The PDK used here is ASAP7 with modified .lib files: the timing, capacitance and power values were changed, while the .lef, .gds and wire RC files are unchanged. All results below are for the modified .lib, and differ from what the original PDK gives.

$ cat config.mk
export PLATFORM = asap7
export DESIGN_NAME = pc_fetch_sequencer_flat
export DESIGN_NICKNAME = d
export VERILOG_FILES = /design/src/rtl/pc_fetch_if.sv /design/src/rtl/pc_fetch_sequencer.sv /design/src/flat_wrapper.sv
export SDC_FILE = /design/constraint.sdc
export NUM_CORES = 1
export LEC_CHECK = 0
export BC_NLDM_LIB_FILES = /design/modified/asap7sc7p5t_AO_RVT_FF_nldm_211120.lib /design/modified/asap7sc7p5t_INVBUF_RVT_FF_nldm_220122.lib /design/modified/asap7sc7p5t_OA_RVT_FF_nldm_211120.lib /design/modified/asap7sc7p5t_SIMPLE_RVT_FF_nldm_211120.lib /design/modified/asap7sc7p5t_SEQ_RVT_FF_nldm_220123.lib
export BUFFER_PORTS_ARGS = -buffer_cell BUFx3_ASAP7_75t_R
export CAP_MARGIN = 15
export CORE_MARGIN = 1.5
export CORE_UTILIZATION = 40
export CORNER = BC
export DETAILED_ROUTE_END_ITERATION = 8
export PLACE_DENSITY = 0.66
export SLEW_MARGIN = 20
export SYNTH_ARGS = -nofsm -noshare
export SYNTH_HDL_FRONTEND = slang
export SYNTH_SLANG_ARGS = --single-unit
$ cat constraint.sdc
# times in ps, capacitances in fF
create_clock -name clk -period 795 [get_ports clk]
set_clock_uncertainty 10 [all_clocks]
set_input_delay 159 -clock clk [delete_from_list [all_inputs] [get_ports clk]]
set_output_delay 159 -clock clk [all_outputs]
set_load 1 [all_outputs]
$ cat src/rtl/pc_fetch_if.sv
// Fetch-sequencer bus: control inputs from decode/branch logic plus the
// instruction-memory handshake and program-counter outputs.
interface pc_fetch_if #(
  parameter int XLEN = 32
);
  logic            stall;
  logic            branch_taken;
  logic [XLEN-1:0] branch_target;
  logic            jump;
  logic [XLEN-1:0] jump_target;
  logic            trap;
  logic            mret;
  logic            imem_ready;
  logic            imem_req;
  logic [XLEN-1:0] PC;
  logic [XLEN-1:0] PC_next;
  logic [XLEN-1:0] epc;
  logic            fetch_valid;
  logic            misaligned;

  // The sequencer itself
  modport slave (
    input  stall, branch_taken, branch_target, jump, jump_target,
           trap, mret, imem_ready,
    output imem_req, PC, PC_next, epc, fetch_valid, misaligned
  );

  // Core/memory side driving the sequencer
  modport master (
    output stall, branch_taken, branch_target, jump, jump_target,
           trap, mret, imem_ready,
    input  imem_req, PC, PC_next, epc, fetch_valid, misaligned
  );
endinterface

$ cat src/rtl/pc_fetch_sequencer.sv
// Program-counter owner and instruction-fetch sequencer.
// BOOT -> FETCH after reset; FETCH commits when memory is ready and the core
// is not stalled; STALL holds the PC; TRAP is a one-cycle bubble after a
// trap or a misaligned redirect.
module pc_fetch_sequencer #(
  parameter int              XLEN         = 32,
  parameter logic [XLEN-1:0] RESET_VECTOR = '0,
  parameter logic [XLEN-1:0] TRAP_VECTOR  = XLEN'(32'h0000_0100)
) (
  input  logic      clk,
  input  logic      rst,
  pc_fetch_if.slave bus
);

  typedef enum logic [1:0] {BOOT, FETCH, STALL, TRAP} state_t;

  state_t          state, state_nxt;
  logic [XLEN-1:0] pc_q, epc_q;
  logic            mis_q;

  logic [XLEN-1:0] pc_plus4;
  logic [XLEN-1:0] sel;
  logic            redirect;
  logic            commit;
  logic            bad_target;
  logic            take_trap;

  // Sequential PC+4 wraps naturally at the top of the address space
  assign pc_plus4 = pc_q + XLEN'(4);

  // Next-PC priority mux: trap > mret > jump > branch > sequential
  always_comb begin
    sel      = pc_plus4;
    redirect = 1'b0;
    if (bus.trap) begin
      sel = TRAP_VECTOR;
    end else if (bus.mret) begin
      sel      = epc_q;
      redirect = 1'b1;
    end else if (bus.jump) begin
      sel      = bus.jump_target;
      redirect = 1'b1;
    end else if (bus.branch_taken) begin
      sel      = bus.branch_target;
      redirect = 1'b1;
    end
  end

  // A commit retires the instruction at PC; control inputs matter only here
  assign commit     = (state == FETCH) && bus.imem_ready && !bus.stall;
  assign bad_target = redirect && (sel[1:0] != 2'b00);
  assign take_trap  = commit && (bus.trap || bad_target);

  // Next-state selection
  always_comb begin
    state_nxt = state;
    case (state)
      BOOT:  state_nxt = FETCH;
      FETCH: begin
        if (bus.stall)     state_nxt = STALL;
        else if (take_trap) state_nxt = TRAP;
      end
      STALL: if (!bus.stall) state_nxt = FETCH;
      TRAP:  state_nxt = FETCH;
      default: state_nxt = BOOT;
    endcase
  end

  // State, PC, saved PC and sticky misalignment flag
  always_ff @(posedge clk) begin
    if (rst) begin
      state <= BOOT;
      pc_q  <= RESET_VECTOR;
      epc_q <= '0;
      mis_q <= 1'b0;
    end else begin
      state <= state_nxt;
      if (take_trap) begin
        epc_q <= pc_q;
        pc_q  <= TRAP_VECTOR;
        if (bad_target && !bus.trap) mis_q <= 1'b1;
      end else if (commit) begin
        pc_q <= sel;
      end
    end
  end

  assign bus.imem_req    = (state == FETCH);
  assign bus.fetch_valid = commit;
  assign bus.PC          = pc_q;
  assign bus.PC_next     = sel;
  assign bus.epc         = epc_q;
  assign bus.misaligned  = mis_q;

endmodule

$ cat src/flat_wrapper.sv
// flat-port wrapper written by rule: the top's interface ports become plain ports
module pc_fetch_sequencer_flat 
#(
  parameter int              XLEN         = 32,
  parameter logic [XLEN-1:0] RESET_VECTOR = '0,
  parameter logic [XLEN-1:0] TRAP_VECTOR  = XLEN'(32'h0000_0100)
)
  (clk, rst, bus_stall, bus_branch_taken, bus_branch_target, bus_jump, bus_jump_target, bus_trap, bus_mret, bus_imem_ready, bus_imem_req, bus_PC, bus_PC_next, bus_epc, bus_fetch_valid, bus_misaligned);
  pc_fetch_if #(.XLEN(XLEN)) bus_i ();
  input  logic clk;
  input  logic rst;
  input wire logic [$bits(bus_i.stall)-1:0] bus_stall;
  input wire logic [$bits(bus_i.branch_taken)-1:0] bus_branch_taken;
  input wire logic [$bits(bus_i.branch_target)-1:0] bus_branch_target;
  input wire logic [$bits(bus_i.jump)-1:0] bus_jump;
  input wire logic [$bits(bus_i.jump_target)-1:0] bus_jump_target;
  input wire logic [$bits(bus_i.trap)-1:0] bus_trap;
  input wire logic [$bits(bus_i.mret)-1:0] bus_mret;
  input wire logic [$bits(bus_i.imem_ready)-1:0] bus_imem_ready;
  output wire logic [$bits(bus_i.imem_req)-1:0] bus_imem_req;
  output wire logic [$bits(bus_i.PC)-1:0] bus_PC;
  output wire logic [$bits(bus_i.PC_next)-1:0] bus_PC_next;
  output wire logic [$bits(bus_i.epc)-1:0] bus_epc;
  output wire logic [$bits(bus_i.fetch_valid)-1:0] bus_fetch_valid;
  output wire logic [$bits(bus_i.misaligned)-1:0] bus_misaligned;
  assign bus_i.stall = bus_stall;
  assign bus_i.branch_taken = bus_branch_taken;
  assign bus_i.branch_target = bus_branch_target;
  assign bus_i.jump = bus_jump;
  assign bus_i.jump_target = bus_jump_target;
  assign bus_i.trap = bus_trap;
  assign bus_i.mret = bus_mret;
  assign bus_i.imem_ready = bus_imem_ready;
  assign bus_imem_req = bus_i.imem_req;
  assign bus_PC = bus_i.PC;
  assign bus_PC_next = bus_i.PC_next;
  assign bus_epc = bus_i.epc;
  assign bus_fetch_valid = bus_i.fetch_valid;
  assign bus_misaligned = bus_i.misaligned;
  pc_fetch_sequencer #(.XLEN(XLEN), .RESET_VECTOR(RESET_VECTOR), .TRAP_VECTOR(TRAP_VECTOR)) u_core (.clk(clk), .rst(rst), .bus(bus_i));
endmodule
$ cat asap7_excerpts/config.mk
# Excerpt of asap7/config.mk
# A value set with ?= is a default, which the design's own settings replace.
export DONT_USE_CELLS          = *x1p*_ASAP7* *xp*_ASAP7*
export DONT_USE_CELLS          += SDF* ICG*
export MIN_ROUTING_LAYER       ?= M2
export MIN_CLK_ROUTING_LAYER   ?= M4
export MAX_ROUTING_LAYER       ?= M7
$ cat asap7_excerpts/tech.lef
# Excerpt of asap7/lef/asap7_tech_1x_201209.lef
LAYER M2
  TYPE ROUTING ;
  DIRECTION HORIZONTAL ;
  WIDTH 0.018 ;
  PITCH 0.045 0.036 ;
END M2
LAYER M3
  TYPE ROUTING ;
  DIRECTION VERTICAL ;
  PITCH 0.036 ;
  WIDTH 0.018 ;
END M3
LAYER M4
  TYPE ROUTING ;
  DIRECTION HORIZONTAL ;
  PITCH 0.048 ;
  WIDTH 0.024 ;
END M4
LAYER M5
  TYPE ROUTING ;
  DIRECTION VERTICAL ;
  PITCH 0.048 ;
  WIDTH 0.024 ;
END M5
LAYER M6
  TYPE ROUTING ;
  DIRECTION HORIZONTAL ;
  PITCH 0.064 ;
  WIDTH 0.032 ;
END M6
LAYER M7
  TYPE ROUTING ;
  DIRECTION VERTICAL ;
  PITCH 0.064 ;
  WIDTH 0.032 ;
  TYPE ROUTING ;
  DIRECTION VERTICAL ;
END M7
# Excerpt of asap7/lef/asap7sc7p5t_28_R_1x_220121a.lef
SITE asap7sc7p5t
  CLASS CORE ;
  SIZE 0.054 BY 0.270 ;
END asap7sc7p5t
$ cat asap7_excerpts/setRC.tcl
# Excerpt of asap7/setRC.tcl
# kohm/um and fF/um, for estimates until the routed wires are extracted.
set_layer_rc -layer M2 -resistance 4.62311E-02 -capacitance 1.84542E-01
set_layer_rc -layer M3 -resistance 3.63251E-02 -capacitance 1.53955E-01
set_layer_rc -layer M4 -resistance 2.03083E-02 -capacitance 1.89434E-01
set_layer_rc -layer M5 -resistance 1.93005E-02 -capacitance 1.71593E-01
set_layer_rc -layer M6 -resistance 1.18619E-02 -capacitance 1.76146E-01
set_layer_rc -layer M7 -resistance 1.25311E-02 -capacitance 1.47030E-01
set_wire_rc -signal -resistance 3.23151E-02 -capacitance 1.73323E-01
set_wire_rc -clock -resistance 5.13971E-02 -capacitance 1.44549E-01
$ cat asap7_excerpts/modified/cells.lib
/* modified .lib: these are not the original PDK's values */
/* Excerpt of the modified library that the flow read. It holds, for a selection of cell families,
   the type with the most total area after synthesis of the first run. It also covers part of the
   worst setup path after layout of the first run. Delay tables are given for some arcs of that
   path, cut to the rows and columns near its slews and loads. Of an arc's conditions, only those
   that set its delay on the path are kept. The other tables are samples, cut to their first index
   points. All files have the units and conditions of the first. Other cells, attributes and tables
   are omitted. */
/* /design/modified/asap7sc7p5t_AO_RVT_FF_nldm_211120.lib (modified) */
library (asap7sc7p5t_AO_RVT_FF_nldm_211120) {
  delay_model : table_lookup;
  capacitive_load_unit (1,ff);
  leakage_power_unit : "1pW";
  time_unit : "1ps";
  voltage_unit : "1V";
  nom_voltage : 0.77;
  lu_table_template (delay_template_7x7_x1) {
    variable_1 : input_net_transition;
    variable_2 : total_output_net_capacitance;
  }
  cell (AO21x1_ASAP7_75t_R) {
    area : 0.08748;
    leakage_power () {
      value : 114.821;
    }
    pin (Y) {
      direction : output;
      function : "(A1 * A2) + (B)";
      timing () {
        related_pin : "A2";
        timing_sense : positive_unate;
        timing_type : combinational;
        cell_rise (delay_template_7x7_x1) {
          index_1 ("10, 20");
          index_2 ("0.72, 1.44");
          values ( \
            "20.935, 24.3813", \
            "24.2338, 27.7645" \
          );
        }
      }
    }
    pin (A1) {
      direction : input;
      capacitance : 0.76261;
    }
    pin (A2) {
      direction : input;
      capacitance : 0.780033;
    }
    pin (B) {
      direction : input;
      capacitance : 0.780389;
    }
  }
}
/* /design/modified/asap7sc7p5t_INVBUF_RVT_FF_nldm_220122.lib (modified) */
library (asap7sc7p5t_INVBUF_RVT_FF_nldm_211120) {
  lu_table_template (delay_template_7x7_x1) {
    variable_1 : input_net_transition;
    variable_2 : total_output_net_capacitance;
  }
  cell (BUFx2_ASAP7_75t_R) {
    area : 0.0729;
    leakage_power () {
      value : 130.468;
    }
    pin (Y) {
      direction : output;
      function : "A";
    }
    pin (A) {
      direction : input;
      capacitance : 0.565501;
    }
  }
  cell (BUFx3_ASAP7_75t_R) {
    area : 0.08748;
    pin (Y) {
      direction : output;
      function : "A";
      timing () {
        related_pin : "A";
        timing_sense : positive_unate;
        timing_type : combinational;
        cell_rise (delay_template_7x7_x1) {
          index_1 ("5, 10, 20");
          index_2 ("1.44, 2.88");
          values ( \
            "11.3671, 13.0053", \
            "12.8652, 14.482", \
            "15.509, 17.1451" \
          );
        }
      }
    }
    pin (A) {
      direction : input;
      capacitance : 0.679643;
    }
  }
  cell (INVx1_ASAP7_75t_R) {
    area : 0.04374;
    leakage_power () {
      value : 40.1179;
    }
    pin (Y) {
      direction : output;
      function : "!A";
      timing () {
        related_pin : "A";
        timing_sense : negative_unate;
        timing_type : combinational;
        cell_rise (delay_template_7x7_x1) {
          index_1 ("5, 10, 20");
          index_2 ("0.72, 1.44");
          values ( \
            "5.0451, 6.96343", \
            "6.48081, 8.59696", \
            "8.51261, 11.3235" \
          );
        }
      }
    }
    pin (A) {
      direction : input;
      capacitance : 0.813622;
    }
  }
}
/* /design/modified/asap7sc7p5t_OA_RVT_FF_nldm_211120.lib (modified) */
library (asap7sc7p5t_OA_RVT_FF_nldm_211120) {
  lu_table_template (delay_template_7x7_x1) {
    variable_1 : input_net_transition;
    variable_2 : total_output_net_capacitance;
  }
  power_lut_template (power_template_7x7_x1) {
    variable_1 : input_transition_time;
    variable_2 : total_output_net_capacitance;
  }
  cell (OA211x2_ASAP7_75t_R) {
    area : 0.11664;
    leakage_power () {
      value : 182.384;
    }
    pin (Y) {
      direction : output;
      function : "(A1 * B * C) + (A2 * B * C)";
      internal_power () {
        related_pin : "C";
        when : "(!A1 * A2 * B)";
        rise_power (power_template_7x7_x1) {
          index_1 ("5, 10");
          index_2 ("1.44, 2.88, 5.76");
          values ( \
            "0.193497, 0.198555, 0.206341", \
            "0.191702, 0.19659, 0.204442" \
          );
        }
      }
    }
    pin (A1) {
      direction : input;
      capacitance : 0.643988;
    }
    pin (A2) {
      direction : input;
      capacitance : 0.678799;
    }
    pin (B) {
      direction : input;
      capacitance : 0.52005;
    }
    pin (C) {
      direction : input;
      capacitance : 0.532241;
    }
  }
  cell (OA222x2_ASAP7_75t_R) {
    area : 0.17496;
    pin (Y) {
      direction : output;
      function : "(A1 * B1 * C1) + (A1 * B1 * C2) + (A1 * B2 * C1) + (A1 * B2 * C2) + (A2 * B1 * C1) + (A2 * B1 * C2) + (A2 * B2 * C1) + (A2 * B2 * C2)";
      timing () {
        related_pin : "B2";
        timing_sense : positive_unate;
        timing_type : combinational;
        when : "(!A1 * A2 * !B1 * !C1 * C2)";
        cell_rise (delay_template_7x7_x1) {
          index_1 ("5, 10");
          index_2 ("1.44, 2.88");
          values ( \
            "28.685, 32.1412", \
            "29.8668, 33.306" \
          );
        }
      }
    }
    pin (A1) {
      direction : input;
      capacitance : 0.776889;
    }
    pin (A2) {
      direction : input;
      capacitance : 0.72514;
    }
    pin (B1) {
      direction : input;
      capacitance : 0.723672;
    }
    pin (B2) {
      direction : input;
      capacitance : 0.66947;
    }
    pin (C1) {
      direction : input;
      capacitance : 0.727849;
    }
    pin (C2) {
      direction : input;
      capacitance : 0.688116;
    }
  }
}
/* /design/modified/asap7sc7p5t_SIMPLE_RVT_FF_nldm_211120.lib (modified) */
library (asap7sc7p5t_SIMPLE_RVT_FF_nldm_250407) {
  lu_table_template (delay_template_7x7) {
    variable_1 : input_net_transition;
    variable_2 : total_output_net_capacitance;
  }
  power_lut_template (power_template_7x7) {
    variable_1 : input_transition_time;
    variable_2 : total_output_net_capacitance;
  }
  cell (AND2x2_ASAP7_75t_R) {
    area : 0.08748;
    cell_leakage_power : 175.468;
    leakage_power () {
      value : 175.468;
    }
    pin (Y) {
      direction : output;
      function : "(A * B)";
      timing () {
        related_pin : "B";
        timing_sense : positive_unate;
        timing_type : combinational;
        cell_rise (delay_template_7x7) {
          index_1 ("5, 10, 20");
          index_2 ("1.44, 2.88, 5.76");
          values ( \
            "15.7168, 18.4291, 23.0927", \
            "17.288, 19.9885, 24.6666", \
            "20.1679, 22.8671, 27.5672" \
          );
        }
      }
    }
    pin (A) {
      direction : input;
      capacitance : 0.537251;
    }
    pin (B) {
      direction : input;
      capacitance : 0.54816;
    }
  }
  cell (NAND2x1_ASAP7_75t_R) {
    area : 0.08748;
    cell_leakage_power : 112.455;
    leakage_power () {
      value : 112.455;
    }
    pin (Y) {
      direction : output;
      function : "(!A) + (!B)";
      timing () {
        related_pin : "A";
        timing_sense : negative_unate;
        timing_type : combinational;
        cell_rise (delay_template_7x7) {
          index_1 ("5, 10");
          index_2 ("0.72, 1.44");
          values ( \
            "9.07328, 11.4159", \
            "10.991, 13.3476" \
          );
        }
      }
      internal_power () {
        related_pin : "B";
        rise_power (power_template_7x7) {
          index_1 ("5, 10");
          index_2 ("0.72, 1.44");
          values ( \
            "0.32115, 0.351121", \
            "0.292908, 0.318911" \
          );
        }
      }
    }
    pin (A) {
      direction : input;
      capacitance : 0.971082;
    }
    pin (B) {
      direction : input;
      capacitance : 0.972495;
    }
  }
  cell (NOR2x1_ASAP7_75t_R) {
    area : 0.08748;
    cell_leakage_power : 60.0935;
    leakage_power () {
      value : 60.0935;
    }
    pin (Y) {
      direction : output;
      function : "(!A * !B)";
      timing () {
        related_pin : "A";
        timing_sense : negative_unate;
        timing_type : combinational;
        cell_rise (delay_template_7x7) {
          index_1 ("5, 10");
          index_2 ("0.72, 1.44");
          values ( \
            "10.1594, 12.9879", \
            "11.9842, 14.903" \
          );
        }
      }
    }
    pin (A) {
      direction : input;
      capacitance : 1.06765;
    }
    pin (B) {
      direction : input;
      capacitance : 1.08211;
    }
  }
  cell (OR3x1_ASAP7_75t_R) {
    area : 0.08748;
    cell_leakage_power : 151.438;
    leakage_power () {
      value : 151.438;
    }
    pin (Y) {
      direction : output;
      function : "(A) + (B) + (C)";
    }
    pin (A) {
      direction : input;
      capacitance : 0.732138;
    }
    pin (B) {
      direction : input;
      capacitance : 0.686769;
    }
    pin (C) {
      direction : input;
      capacitance : 0.72382;
    }
  }
  cell (OR5x1_ASAP7_75t_R) {
    area : 0.11664;
    pin (Y) {
      direction : output;
      function : "(A) + (B) + (C) + (D) + (E)";
      timing () {
        related_pin : "D";
        timing_sense : positive_unate;
        timing_type : combinational;
        cell_fall (delay_template_7x7) {
          index_1 ("40, 80, 160");
          index_2 ("0.72, 1.44, 2.88, 5.76");
          values ( \
            "45.1262, 49.1009, 55.5108, 66.067", \
            "49.8584, 53.9562, 60.6041, 71.4362", \
            "57.4987, 61.795, 68.6775, 79.7572" \
          );
        }
      }
    }
    pin (A) {
      direction : input;
      capacitance : 0.635421;
    }
    pin (B) {
      direction : input;
      capacitance : 0.585175;
    }
    pin (C) {
      direction : input;
      capacitance : 0.582931;
    }
    pin (D) {
      direction : input;
      capacitance : 0.583386;
    }
    pin (E) {
      direction : input;
      capacitance : 0.629047;
    }
  }
  cell (XNOR2x2_ASAP7_75t_R) {
    area : 0.16038;
    cell_leakage_power : 183.694;
    leakage_power () {
      value : 183.694;
    }
    pin (Y) {
      direction : output;
      function : "(A * B) + (!A * !B)";
      timing () {
        related_pin : "B";
        timing_sense : non_unate;
        timing_type : combinational;
        cell_rise (delay_template_7x7) {
          index_1 ("10, 20, 40");
          index_2 ("1.44, 2.88");
          values ( \
            "24.1403, 26.6557", \
            "27.0644, 29.5782", \
            "31.0622, 33.5786" \
          );
        }
      }
    }
    pin (A) {
      direction : input;
      capacitance : 1.41773;
    }
    pin (B) {
      direction : input;
      capacitance : 1.32879;
    }
  }
}
/* /design/modified/asap7sc7p5t_SEQ_RVT_FF_nldm_220123.lib (modified) */
library (asap7sc7p5t_SEQ_RVT_FF_nldm_220123) {
  lu_table_template (delay_template_7x7) {
    variable_1 : input_net_transition;
    variable_2 : total_output_net_capacitance;
  }
  power_lut_template (passive_power_template_7x1) {
    variable_1 : input_transition_time;
  }
  cell (DFFHQNx1_ASAP7_75t_R) {
    area : 0.2916;
    leakage_power () {
      value : 226.047;
    }
    pin (QN) {
      direction : output;
      function : "IQN";
      timing () {
        related_pin : "CLK";
        timing_sense : non_unate;
        timing_type : rising_edge;
        cell_fall (delay_template_7x7) {
          index_1 ("10, 20");
          index_2 ("5.76, 11.52, 23.04");
          values ( \
            "80.0092, 102.744, 144.746", \
            "84.1869, 106.968, 148.925" \
          );
        }
      }
    }
    pin (CLK) {
      direction : input;
      capacitance : 0.699493;
      internal_power () {
        when : "(!D * !QN)";
        fall_power (passive_power_template_7x1) {
          index_1 ("5, 10, 20");
          values ( \
            "0.934321, 0.926779, 0.920067" \
          );
        }
      }
    }
    pin (D) {
      direction : input;
      capacitance : 0.832609;
    }
    ff (IQN,IQNN) {
      clocked_on : "CLK";
      next_state : "!D";
    }
  }
}
The following results are with the modified .lib, not the original.
# Word level (Yosys, flattened, before mapping)
# Index checks and enable logic that the tools add are counted.
# word_totals
in_bits	72
wordCells	40
out_inout_bits	99
regBits	67
# op_classes
n_mux	14
addsub	1
eq_ne	5
reduce_logical	15
# ops
operator	n
$mux W32	4
$add A32 B3 Y32 const B	1
$mux W9	2
$mux W2	3
$pmux W2 S3	1
$logic_and A1 B1 Y1	5
$eq A2 B2 Y1 const B	2
$mux W1	4
$reduce_and A2 Y1	2
$reduce_bool A2 Y1	2
$reduce_or A2 Y1	2
$ne A3 B2 Y1 const B	1
$eq A2 B1 Y1 const B	1
$logic_not A1 Y1	2
$logic_not A2 Y1	1
$ne A2 B2 Y1 const B	1
$logic_or A1 B1 Y1	1

# Depth between registers and ports, before layout
# Gate-level depths: netlist of the first run.
# logic_depth
word_depth	12
depth_mapped	10
depth_no_buf	9

# Worst setup path before layout of the first run
# Ideal clock, no wire load.
# synth_path
path_type	in2out
start	in bus_branch_taken
end	out bus_PC_next[17]
stages	8
setup_slack_ps	267.5
arrival_time_ps	358.5
cell_sequence	BUFx2 > BUFx2 > BUFx2 > BUFx2 > NOR2x1 > AO221x1 > AOI22x1 > NOR2x1
# synth_between
elab_chain_len	4
# synth_lines
item	line	rtl
start, declared	flat_wrapper.sv:13	input wire logic [$bits(bus_i.branch_taken)-1:0] bus_branch_taken;
$mux W32	pc_fetch_sequencer.sv:43	end else if (bus.branch_taken) begin
$mux W32	pc_fetch_sequencer.sv:40	end else if (bus.jump) begin
$mux W32	pc_fetch_sequencer.sv:37	end else if (bus.mret) begin
$mux W32	pc_fetch_sequencer.sv:35	if (bus.trap) begin
end, declared	flat_wrapper.sv:22	output wire logic [$bits(bus_i.PC_next)-1:0] bus_PC_next;
# Every way passes these cells.

# Final worst setup path of the first run
# layout_path
start	reg u_core.pc_q[2], in the netlist u_core.bus.PC[2]
end	out bus_PC_next[20]
# layout_between
elab_chain_len	5
# layout_lines
item	line	rtl
start, declared	pc_fetch_sequencer.sv:18	logic [XLEN-1:0] pc_q, epc_q;
start signal, assigned	pc_fetch_sequencer.sv:83	pc_q <= sel;
$add A32 B3 Y32	pc_fetch_sequencer.sv:29	assign pc_plus4 = pc_q + XLEN'(4);
$mux W32	pc_fetch_sequencer.sv:43	
$mux W32	pc_fetch_sequencer.sv:40	
$mux W32	pc_fetch_sequencer.sv:37	
$mux W32	pc_fetch_sequencer.sv:35	
# Every way passes these cells.

# Use of the excerpt's cells after synthesis of the first run
# synth_cell_usage
lib_cell	n	total_area_um2
DFFHQNx1	67	19.537
OA211x2	66	7.698
NAND2x1	47	4.112
INVx1	85	3.718
AO21x1	40	3.499
BUFx2	44	3.208
OR3x1	35	3.062
XNOR2x2	17	2.726
NOR2x1	24	2.100
AND2x2	21	1.837
OA222x2	3	0.525
OR5x1	2	0.233
BUFx3	2	0.175
other types (19)	120	13.661
total	573	66.091

# Slew, load and delay along the final worst setup path of the first run
# Loads are pin plus wire capacitance. Wire resistance can move a delay away from a plain table lookup.
# layout_launch
path_type	reg2out
launch_clock_arrival_ps	47.4
# layout_path_arcs
lib_cell	arc	edges	input_wire_delay_ps	in_slew_ps	load_cap_fF	arc_delay_ps
DFFHQNx1	CLK to QN	rise to fall	0.0	19.7	6.44	86.5
OR5x1	A to Y	fall to fall	0.4	65.8	8.68	76.7
OR3x1	C to Y	fall to fall	1.7	67.9	9.96	64.0
OR5x1	D to Y	fall to fall	2.0	71.3	2.44	57.4
XNOR2x2	B to Y	fall to rise	0.3	26.9	0.77	27.3
OA222x2	B2 to Y	rise to rise	0.1	7.9	2.10	30.8
AO21x1	A2 to Y	rise to rise	0.2	15.4	0.57	22.0
AND2x2	B to Y	rise to rise	0.0	13.3	0.87	17.1
BUFx3	A to Y	rise to rise	0.1	9.1	1.20	12.3
# layout_path_end
arrival_time_ps	446.4
t_required_ps	626.0
setup_slack_ps	179.6

The following results are with the modified .lib, not the original.
==> results of run 1 <==
-- cell families (layout without fill, tap and decap cells) --
family,Yosys count,count (layout)
AO/OA/AOI/OAI,189,189
AND/OR/NAND/NOR,167,167
buffers and inverters,131,274
flip-flops,67,67
XOR/XNOR,19,19
-- power groups by stage --
stage / Clock (mW) / Combinational [mW] / Sequential (mW)
5_1_grt: 0.182 / 0.0991 / 0.179
4_1_cts: 0.178 / 0.0956 / 0.178
3_3_place_gp: 0 / 0.0949 / 0.185
3_5_place_dp: 0 / 0.0953 / 0.185
6_report: 0.178 / 0.0954 / 0.178
2_1_floorplan: 0 / 0.0598 / 0.184
-- synthesized netlist by cell type, types with 4 or more instances --
cell type,instances
AND2x2,21
AND3x1,4
AO21x1,40
AO221x1,6
AO22x1,4
AO32x1,12
AOI21x1,11
BUFx2,44
DFFHQNx1,67
INVx1,85
NAND2x1,47
NOR2x1,24
OA211x2,66
OA21x2,22
OAI21x1,17
OR2x2,19
OR3x1,35
OR4x1,12
XNOR2x2,17
-- stage by stage --
stage | power, mW | area [um2] | worst slack, ps | hold slack, ps
finish | 0.451 | 83.3 | 180 | 52.3
CTS | 0.452 | 83.3 | 183 | 52.5
global placement | 0.280 | 80.6 | 209 | 51.8
detailed placement | 0.280 | 80.6 | 200 | 51.9
global route | 0.460 | 83.3 | 168 | 55.5
floorplan | 0.243 | 66.1 | 268 | 50.1
-- area by class of cell --
class / instances / area [um2]
clock buffer: 14 / 2.58
inverter: 85 / 3.72
fill: 917 / 79.1
timing repair buffer: 173 / 15.1
sequential: 67 / 19.5
clock inverter: 2 / 0.146
tap: 94 / 2.74
multi-input combinational: 375 / 39.5
-- sequential cells by signal, indices dropped and copies added (netlist names) --
signal,cells
u_core.bus.misaligned,1
u_core.bus.PC,32
u_core.bus.epc,32
u_core.state,2
-- metal layers --
layer,vias up,track usage
M7,-,0
M6,0,0
M5,0,0.0312
M4,120,0.0445
M3,492,0.201
M2,3199,0.213
M1,2256,-
-- cells in the final DEF (no fill, tap or decap), types with 17 or more instances in the layout --
cell / count
INVx1: 85
BUFx3: 173
XNOR2x2: 17
OAI21x1: 17
AO21x1: 40
DFFHQNx1: 67
NAND2x1: 47
OA21x2: 22
OR3x1: 35
NOR2x1: 24
OA211x2: 66
OR2x2: 19
AND2x2: 21
-- worst paths after layout --
kind                            depth (start not counted)                            endpoint  slack (ps)
worst min register to register                          1  u_core.bus.misaligned$_SDFFE_PP0P_          52
worst max-delay path                                    8                     bus_PC_next[20]         180
worst min-delay path                                    1  u_core.bus.misaligned$_SDFFE_PP0P_          52
worst max register to register                         10      u_core.bus.PC[16]$_SDFFE_PP0P_         317
-- worst reg2reg max path, delay by kind of cell (launching register included) --
kind	cells	stage delay [ps]
buf+inv	4	91
flops	1	69
simple gates	5	261
compound gates	1	30
==> reports/results.ini, run 1 <==
[synth]
synth_comb_area_leader=compound AO/OA/AOI/OAI gates
yosysSeqAreaShare=0.296
netlist_top_cells_area=DFFHQNx1 (30%), OA211x2 (12%), NAND2x1 (6.2%)
synth_adder_area_share=0
synth_fp_nets=645
synthFlopType=DFFHQNx1
ys_types=32
synth-async-reset-ratio=0
ys_warn_count=1
syn_inst=573
synth-simple-area-share=0.226
avgSynthCellArea_um2=0.115
synth_xor_area_frac=0.0463
synth_compound_area_frac=0.324
yosysTopAreaCell=DFFHQNx1
synth-seq-cells=67
yosys.area.top_type_share=0.296
mappedNetlistArea_um2=66.1

[worst_setup_path]
endpoint_kind=primary output
path_cells=OR5x1 > OR3x1 > OR5x1 > XNOR2x2 > OA222x2 > AO21x1 > AND2x2 > BUFx3
required_ps=626
slowest_delay_ps=86
cpMaxStageDelayCell=DFFHQNx1
cpLargestDelayFamily=simple AND/OR/NAND/NOR gates
critical_path_buf_inv_count=1
critical_path_class=reg -> out
startpoint=u_core.bus.PC[2]$_SDFFE_PP0P_
worstPathMaxFanout=10
worstSetupStartpointType=flip-flop
crit_arrival_ps=446
r2r-start=u_core.state[0]$_SDFFE_PP0P_
worst_path_most_repeated_cell=OR5x1

[power]
comb_power_share=0.211
power_density_nw_per_um2=5420
p_leak_nw=89.3
peakVddDrop_uv=2520
swShare=0.240
p_switching_mw=0.108
pwr-share-seq=0.395
power_frac_clock=0.394
power.internal_mw=0.343

[routing]
wl_um=2120
drtIter0Drc=188
post_drt_via_cell_ratio=7.49
top_layer_used=M5
wl_m3_um=985
drc=0
m4_length_um=267
wl_per_cell_um=2.61
firstDrtPassIters=4
routedLengthm2_um=746
ant_nets=0
vias=6067

[floorplan]
die_x_um=15.9
rows=47
coreArea_um2=162
io_pins=171
initial_core_util=0.407
die-area_um2=251
die_height_um=15.9

[sta]
setup_viol=0
worst_slew_pin_slew_ps=218
min_period_ps=615
rsz0062_at_grt=no
slew_violations=0
hold_viol=0
slew_headroom=0.317
fin_crit_sh=0.774
fmax_mhz=1620
setup_tns_ps=0

[cts]
postCtsSetupRepairBufs=0
cts.sinks=67
cts_resized=0
clockBufferDepth=2
cts_tree=done
clk_latency_ps=48
hold_buffers=0
numCtsBuffers=9
clkTransAtPathRegs_ps=20
root_buffer=BUFx4
htreeDepth=3

[status]
outcome=finished clean

[min_path]
hold_class=reg -> reg
min_from=u_core.bus.misaligned$_SDFFE_PP0P_

[placement]
gp_congestion=0.566
io_buffers=170
dp_cells=794
hpwl_um=1570

[grt]
grt_pass1_wl_um=3120
grt_overflow=0
grtUsageTotal=0.100
grt_max_degree=44
grt_pass1_vias=5643

[layout]
syn_to_final_growth_pct=26.1
drive_gt1_frac=0.482
nNetsFinal=783
finalNonFillerCells=810
utilization=0.513
antenna_cells=0

[job]
drv_cap=0

(Power assumes the default switching activity.)
==> inputs of run 2 (changes only) <==
PLACE_DENSITY = 0.69   (was 0.66)
clock period = 520 ps   (was 795 ps; I/O delays follow)
The following results are with the modified .lib, not the original.
==> run 2 against run 1 <==
Clock-buffer cell count decreased by 2. Combinational power up 56%. Via count grew 3.7%. Clock power is 37% higher. Global-route usage up 0.26 points. Worst hold slack got worse by 4.6 ps. Die area unchanged. Sequential share of layout area down 0.30 points. Non-clock buffer count rose by 17. Core utilization is 0.79 points higher. Largest cell class unchanged. Total power rose by 47%.
==> reports/results.ini, run 2 (synthesized netlist as in run 1, its figures left out) <==
[sta]
worst_slew_pin_slew_ps=112  ; -107 ps
setup_viol=0  ; unchanged
setup_tns_ps=0  ; unchanged
slew_headroom=0.650  ; +0.333
hold_viol=0  ; unchanged
min_period_ps=512
rsz0062_at_grt=no
fin_crit_sh=0.984
fmax_mhz=1950
slew_violations=0  ; unchanged

[worst_setup_path]
path_cells=OR4x1 > OR4x2 > OR3x2 > XNOR2x2 > AO222x2 > OA211x2 > BUFx3
crit_arrival_ps=398  ; -49 ps
r2r_cells=7  ; -3
cpMaxStageDelayCell=DFFHQNx1
required_ps=406  ; -220 ps
r2r_end=u_core.bus.PC[16]$_SDFFE_PP0P_
worstPathMaxFanout=5  ; -5
cpLargestDelayFamily=simple AND/OR/NAND/NOR gates
worstSetupStartpointType=flip-flop
r2r-start=u_core.bus.PC[2]$_SDFFE_PP0P_
slowest_delay_ps=85  ; -2 ps
critical_path_class=reg -> out
r2r_slack_ps=147  ; -170 ps
endpoint_kind=primary output
critical_path_buf_inv_count=1  ; unchanged

[layout]
nFillCells=866  ; -5.6%
drive_gt1_frac=0.499  ; +0.0175
final_cell_mix=BUFx3 (189), INVx1 (85), OA211x2 (66)
layout_commonest_cell=BUFx3
multi_input_area_um2=39.5  ; about the same
utilization=0.521  ; +0.00790
ff_latch_area_um2=19.6  ; +0.22%
nNetsFinal=800  ; +2.2%
syn_to_final_growth_pct=28.0
antenna_cells=0  ; unchanged

[job]
drv_cap=0  ; unchanged

[routing]
vias=6291  ; +3.7%
ant_nets=0  ; unchanged
post_drt_via_cell_ratio=7.61  ; +1.6%
firstDrtPassIters=4  ; unchanged
drtIter0Drc=145  ; -23%
drc=0  ; unchanged
wl_per_cell_um=2.62  ; +0.21%
wl_um=2170  ; +2.3%

[min_path]
hold_class=in -> reg
min_from=bus_stall
holdPathStages=2  ; +1
hold_end=u_core.state[0]$_SDFFE_PP0P_

[placement]
gp_congestion=0.561  ; -0.99%
io_buffers=170  ; unchanged
hpwl_um=1610  ; +2.7%

[cts]
hold_buffers=0  ; unchanged
cts.sinks=67  ; unchanged
numCtsBuffers=9  ; unchanged
clk_latency_ps=49  ; about the same
clockBufferDepth=2  ; unchanged
root_buffer=BUFx4
htreeDepth=3  ; unchanged
cts_tree=done
clkTransAtPathRegs_ps=22  ; +3 ps

[floorplan]
initial_core_util=0.407  ; unchanged
rows=47  ; unchanged
coreArea_um2=162  ; unchanged
die-area_um2=251  ; unchanged
die_x_um=15.9  ; unchanged
die_height_um=15.9  ; unchanged
io_pins=171  ; unchanged

[power]
comb_power_share=0.225  ; +0.014
power.internal_mw=0.490  ; +43%
power_frac_clock=0.367  ; -0.027
p_leak_nw=91.9  ; +2.9%
peakVddDrop_uv=2580  ; +2.7%
power_density_nw_per_um2=7860  ; +45%
pwr-share-seq=0.409  ; +0.014
swShare=0.264  ; +0.0236
p_switching_mw=0.176  ; +62%

[grt]
grtUsageTotal=0.103  ; +0.00260
grt_pass1_wl_um=3210  ; +3.0%
grt_overflow=0  ; unchanged
grt_pass1_vias=5804  ; +2.9%
grt_max_degree=42  ; -4.5%

[status]
outcome=finished clean

-- run 2: cell type report --
cell class	count	share of cell area
Inverter	85	0.0440
Clock inverter	4	0.00448
Tap cell	94	0.0324
Sequential cell	67	0.231
Timing Repair Buffer	190	0.197
Multi-Input combinational cell	375	0.467
Clock buffer	12	0.0240
-- run 2: worst max-delay path by stage --
stage | end | slack, ps | depth (start not counted) | startpoint
floorplan | bus_PC_next[24] | 78 | 8 | u_core.bus.PC[2]$_SDFFE_PP0P_
global placement | bus_PC_next[20] | 58 | 8 | u_core.bus.PC[2]$_SDFFE_PP0P_
detailed placement | bus_PC_next[16] | 53 | 8 | u_core.bus.PC[2]$_SDFFE_PP0P_
CTS | bus_PC_next[25] | 6 | 8 | u_core.bus.PC[2]$_SDFFE_PP0P_
global route | bus_PC_next[25] | 0.5 | 8 | u_core.bus.PC[14]$_SDFFE_PP0P_
finish | bus_PC_next[28] | 8 | 7 | u_core.bus.PC[18]$_SDFFE_PP0P_
-- run 2: layer usage --
layer,up-vias,wire length (um),global-route usage
M7,-,0,0
M4,115,300,0.0423
M1,2290,-,-
M5,0,115,0.0353
M3,534,1000,0.204
M6,0,0,0
M2,3352,749,0.221
-- run 2: power groups by stage --
| stage | sequential, mW | clock [mW] | combinational (mW) |
|---|---|---|---|
| CTS | 0.272 | 0.244 | 0.149 |
| floorplan | 0.281 | 0 | 0.0914 |
| finish | 0.272 | 0.244 | 0.149 |
| global placement | 0.282 | 0 | 0.148 |
| detailed placement | 0.282 | 0 | 0.148 |
| global route | 0.272 | 0.251 | 0.155 |
-- run 2: worst register-to-register path: cells and delay by family (launching register included) --
family                    cells  stage delay (ps)
DFF                           1               82
AOI/OAI and AO/OA             2               67
xor gates and xnor gates      1               23
and+or+nand+nor               4              175
-- run 2: stage by stage --
stage / worst slack, ps / cells / instance area [um2] / power [mW] / hold slack (ps)
2_1_floorplan: 78.4 / 573 / 66.1 / 0.372 / 50.1
3_3_place_gp: 57.7 / 809 / 82.0 / 0.429 / 52.1
3_5_place_dp: 52.8 / 809 / 82.0 / 0.430 / 52.5
4_1_cts: 5.83 / 825 / 84.4 / 0.665 / 45.8
5_1_grt: 0.479 / 827 / 84.6 / 0.678 / 45.5
6_report: 8.32 / 827 / 84.6 / 0.665 / 47.7
-- run 2: timing repair --
action,4_1_cts,5_1_grt
setup endpoints to repair,2,4
pin swaps,0,0
setup buffers,0,2
resized for setup,3,1
==> inputs of run 3 (changes only) <==
PLACE_DENSITY = 0.66   (was 0.69)
clock period = 565 ps   (was 520 ps; I/O delays follow)
The following results are with the modified .lib, not the original.
==> run 3 against run 2 <==
Via count down 2.4%. Non-clock buffer count fell by 10. Sequential share of layout area rose by 0.14 points. Clock power up 3%. Core utilization decreased by 0.40 points. Global-route usage shrank 0.15 points. Highest routed layer unchanged.
==> reports/results.ini, run 3 (synthesized netlist as in run 1, its figures left out) <==
[status]
outcome=finished clean

[cts]
clockBufferDepth=2  ; unchanged
cts_tree=done
cts.sinks=67  ; unchanged
root_buffer=BUFx4
htreeDepth=3  ; unchanged
clkTransAtPathRegs_ps=21  ; about the same
hold_buffers=0  ; unchanged
numCtsBuffers=9  ; unchanged
postCtsSetupRepairBufs=0  ; unchanged
clk_latency_ps=48  ; about the same

[grt]
grt_pass1_vias=5907  ; +1.8%
grt_pass1_wl_um=3180  ; -1.1%
grt_max_degree=44  ; +4.8%
grt_overflow=0  ; unchanged
grtUsageTotal=0.102  ; -0.00152

[routing]
routedLengthm2_um=736  ; -1.7%
wl_m3_um=1010  ; +1.4%
firstDrtPassIters=4  ; unchanged
post_drt_via_cell_ratio=7.51  ; -1.2%
ant_nets=0  ; unchanged
drtIter0Drc=121  ; -17%
wl_per_cell_um=2.65  ; +1.0%
vias=6138  ; -2.4%
wl_um=2160  ; -0.18%
m4_length_um=280  ; -6.7%
drc=0  ; unchanged

[power]
power.internal_mw=0.483  ; -1.3%
comb_power_share=0.213  ; -0.012
swShare=0.241  ; -0.0225
power_frac_clock=0.394  ; +0.027
p_leak_nw=90.2  ; -1.8%
pwr-share-seq=0.394  ; -0.015
peakVddDrop_uv=2840  ; +9.8%
finalPower_mw=0.637  ; -4.2%
p_switching_mw=0.154  ; -12%
power_density_nw_per_um2=7590  ; -3.5%

[worst_setup_path]
endpoint_kind=primary output
worstPathMaxFanout=10  ; +5
worstSetupStartpointType=flip-flop
critical_path_class=reg -> out
required_ps=442  ; +36 ps
r2r_slack_ps=93  ; -54 ps
crit_arrival_ps=434  ; +37 ps

[placement]
io_buffers=170  ; unchanged
place_area_um2=81.2  ; -0.93%
gp_congestion=0.562  ; +0.25%
hpwl_um=1640  ; +2.0%

[layout]
drive_gt1_frac=0.490  ; -0.00969
syn_to_final_growth_pct=27.0
antenna_cells=0  ; unchanged
nNetsFinal=790  ; -1.3%
final_cell_mix=BUFx3 (180), INVx1 (85), OA211x2 (66), DFFHQNx1 (66), NAND2x1 (47)
utilization=0.517  ; -0.00395
design_area_um2=84.0  ; -0.76%
layout_commonest_cell=BUFx3

[sta]
hold_viol=0  ; unchanged
setup_viol=0  ; unchanged
slew_violations=0  ; unchanged
fmax_mhz=1790
hold_slack_ps=52.0  ; +4.38 ps
rsz0062_at_grt=no
slew_headroom=0.496  ; -0.154
worst_slew_pin_slew_ps=161  ; +49.4 ps
fin_crit_sh=0.987
setup_tns_ps=0  ; unchanged
min_period_ps=557

[min_path]
hold_class=reg -> reg

[floorplan]
io_pins=171  ; unchanged
die_height_um=15.9  ; unchanged
rows=47  ; unchanged
initial_core_util=0.407  ; unchanged
die-area_um2=251  ; unchanged
coreArea_um2=162  ; unchanged
die_x_um=15.9  ; unchanged

[job]
drv_cap=0  ; unchanged

==> run 3: cell types whose count changed in the layout (fill, tap and decap cells not counted) <==
cell      before  now
INVx5          3    0
BUFx6f         1    0
OR5x1          2    1
DFFHQNx2       3    1
OR3x1         34   35
OR5x2          0    1
OR3x2          2    1
BUFx3        189  180
BUFx5          0    1
BUFx24         2    3
DFFHQNx1      64   66
INVx3          1    2
==> run 3: cell type report <==
class,instances,area [um2]
repair buffers,180,15.7
clock buffers,14,2.58
fillers,935,78.5
flip-flops and latches,67,19.6
inverters,85,3.72
clock inverters,2,0.146
well taps,94,2.74
multi-input cells,375,39.5
==> run 3: path summary, 6_finish.rpt <==
path / startpoint / end / depth (start not counted)
worst min-delay path: u_core.bus.misaligned$_SDFFE_PP0P_ / u_core.bus.misaligned$_SDFFE_PP0P_ / 1
worst min register to register: u_core.bus.misaligned$_SDFFE_PP0P_ / u_core.bus.misaligned$_SDFFE_PP0P_ / 1
worst max-delay path: u_core.bus.PC[2]$_SDFFE_PP0P_ / bus_PC_next[20] / 8
worst max register to register: u_core.state[0]$_SDFFE_PP0P_ / u_core.bus.PC[22]$_SDFFE_PP0P_ / 9
==> run 3: power groups by stage <==
stage          combinational, mW  clock [mW]  sequential (mW)
4_1_cts                    0.136       0.252            0.251
3_3_place_gp               0.135           0            0.260
3_5_place_dp               0.136           0            0.260
5_1_grt                    0.141       0.257            0.251
6_report                   0.136       0.251            0.251
2_1_floorplan             0.0841           0            0.258
==> run 3: layer usage <==
metal / up-vias / global-route usage / part of all wire
M7: - / 0 / 0
M6: 0 / 0 / 0
M2: 3249 / 0.208 / 0.34
M4: 125 / 0.0428 / 0.13
M5: 0 / 0.0371 / 0.060
M3: 493 / 0.207 / 0.47
M1: 2271 / - / -
==> run 3: critical path: stages (launching register included) <==
cell      delay (ps)
DFFHQNx1          83
OR5x2             73
OR3x1             60
OR5x1             57
XNOR2x2           28
OA222x2           30
AO21x1            22
AND2x2            17
BUFx3             12
==> run 3: stage by stage <==
step           std cells  worst slack, ps
2_1_floorplan        573              114
3_3_place_gp         801             67.1
3_5_place_dp         801             62.4
4_1_cts              817             4.65
5_1_grt              817           0.0874
6_report             817             7.63
==> run 3: timing repair <==
action | CTS | global route
gates resized for setup | 0 | 2
endpoints found under the setup margin | 0 | 2
endpoints found under the hold margin | 0 | 0
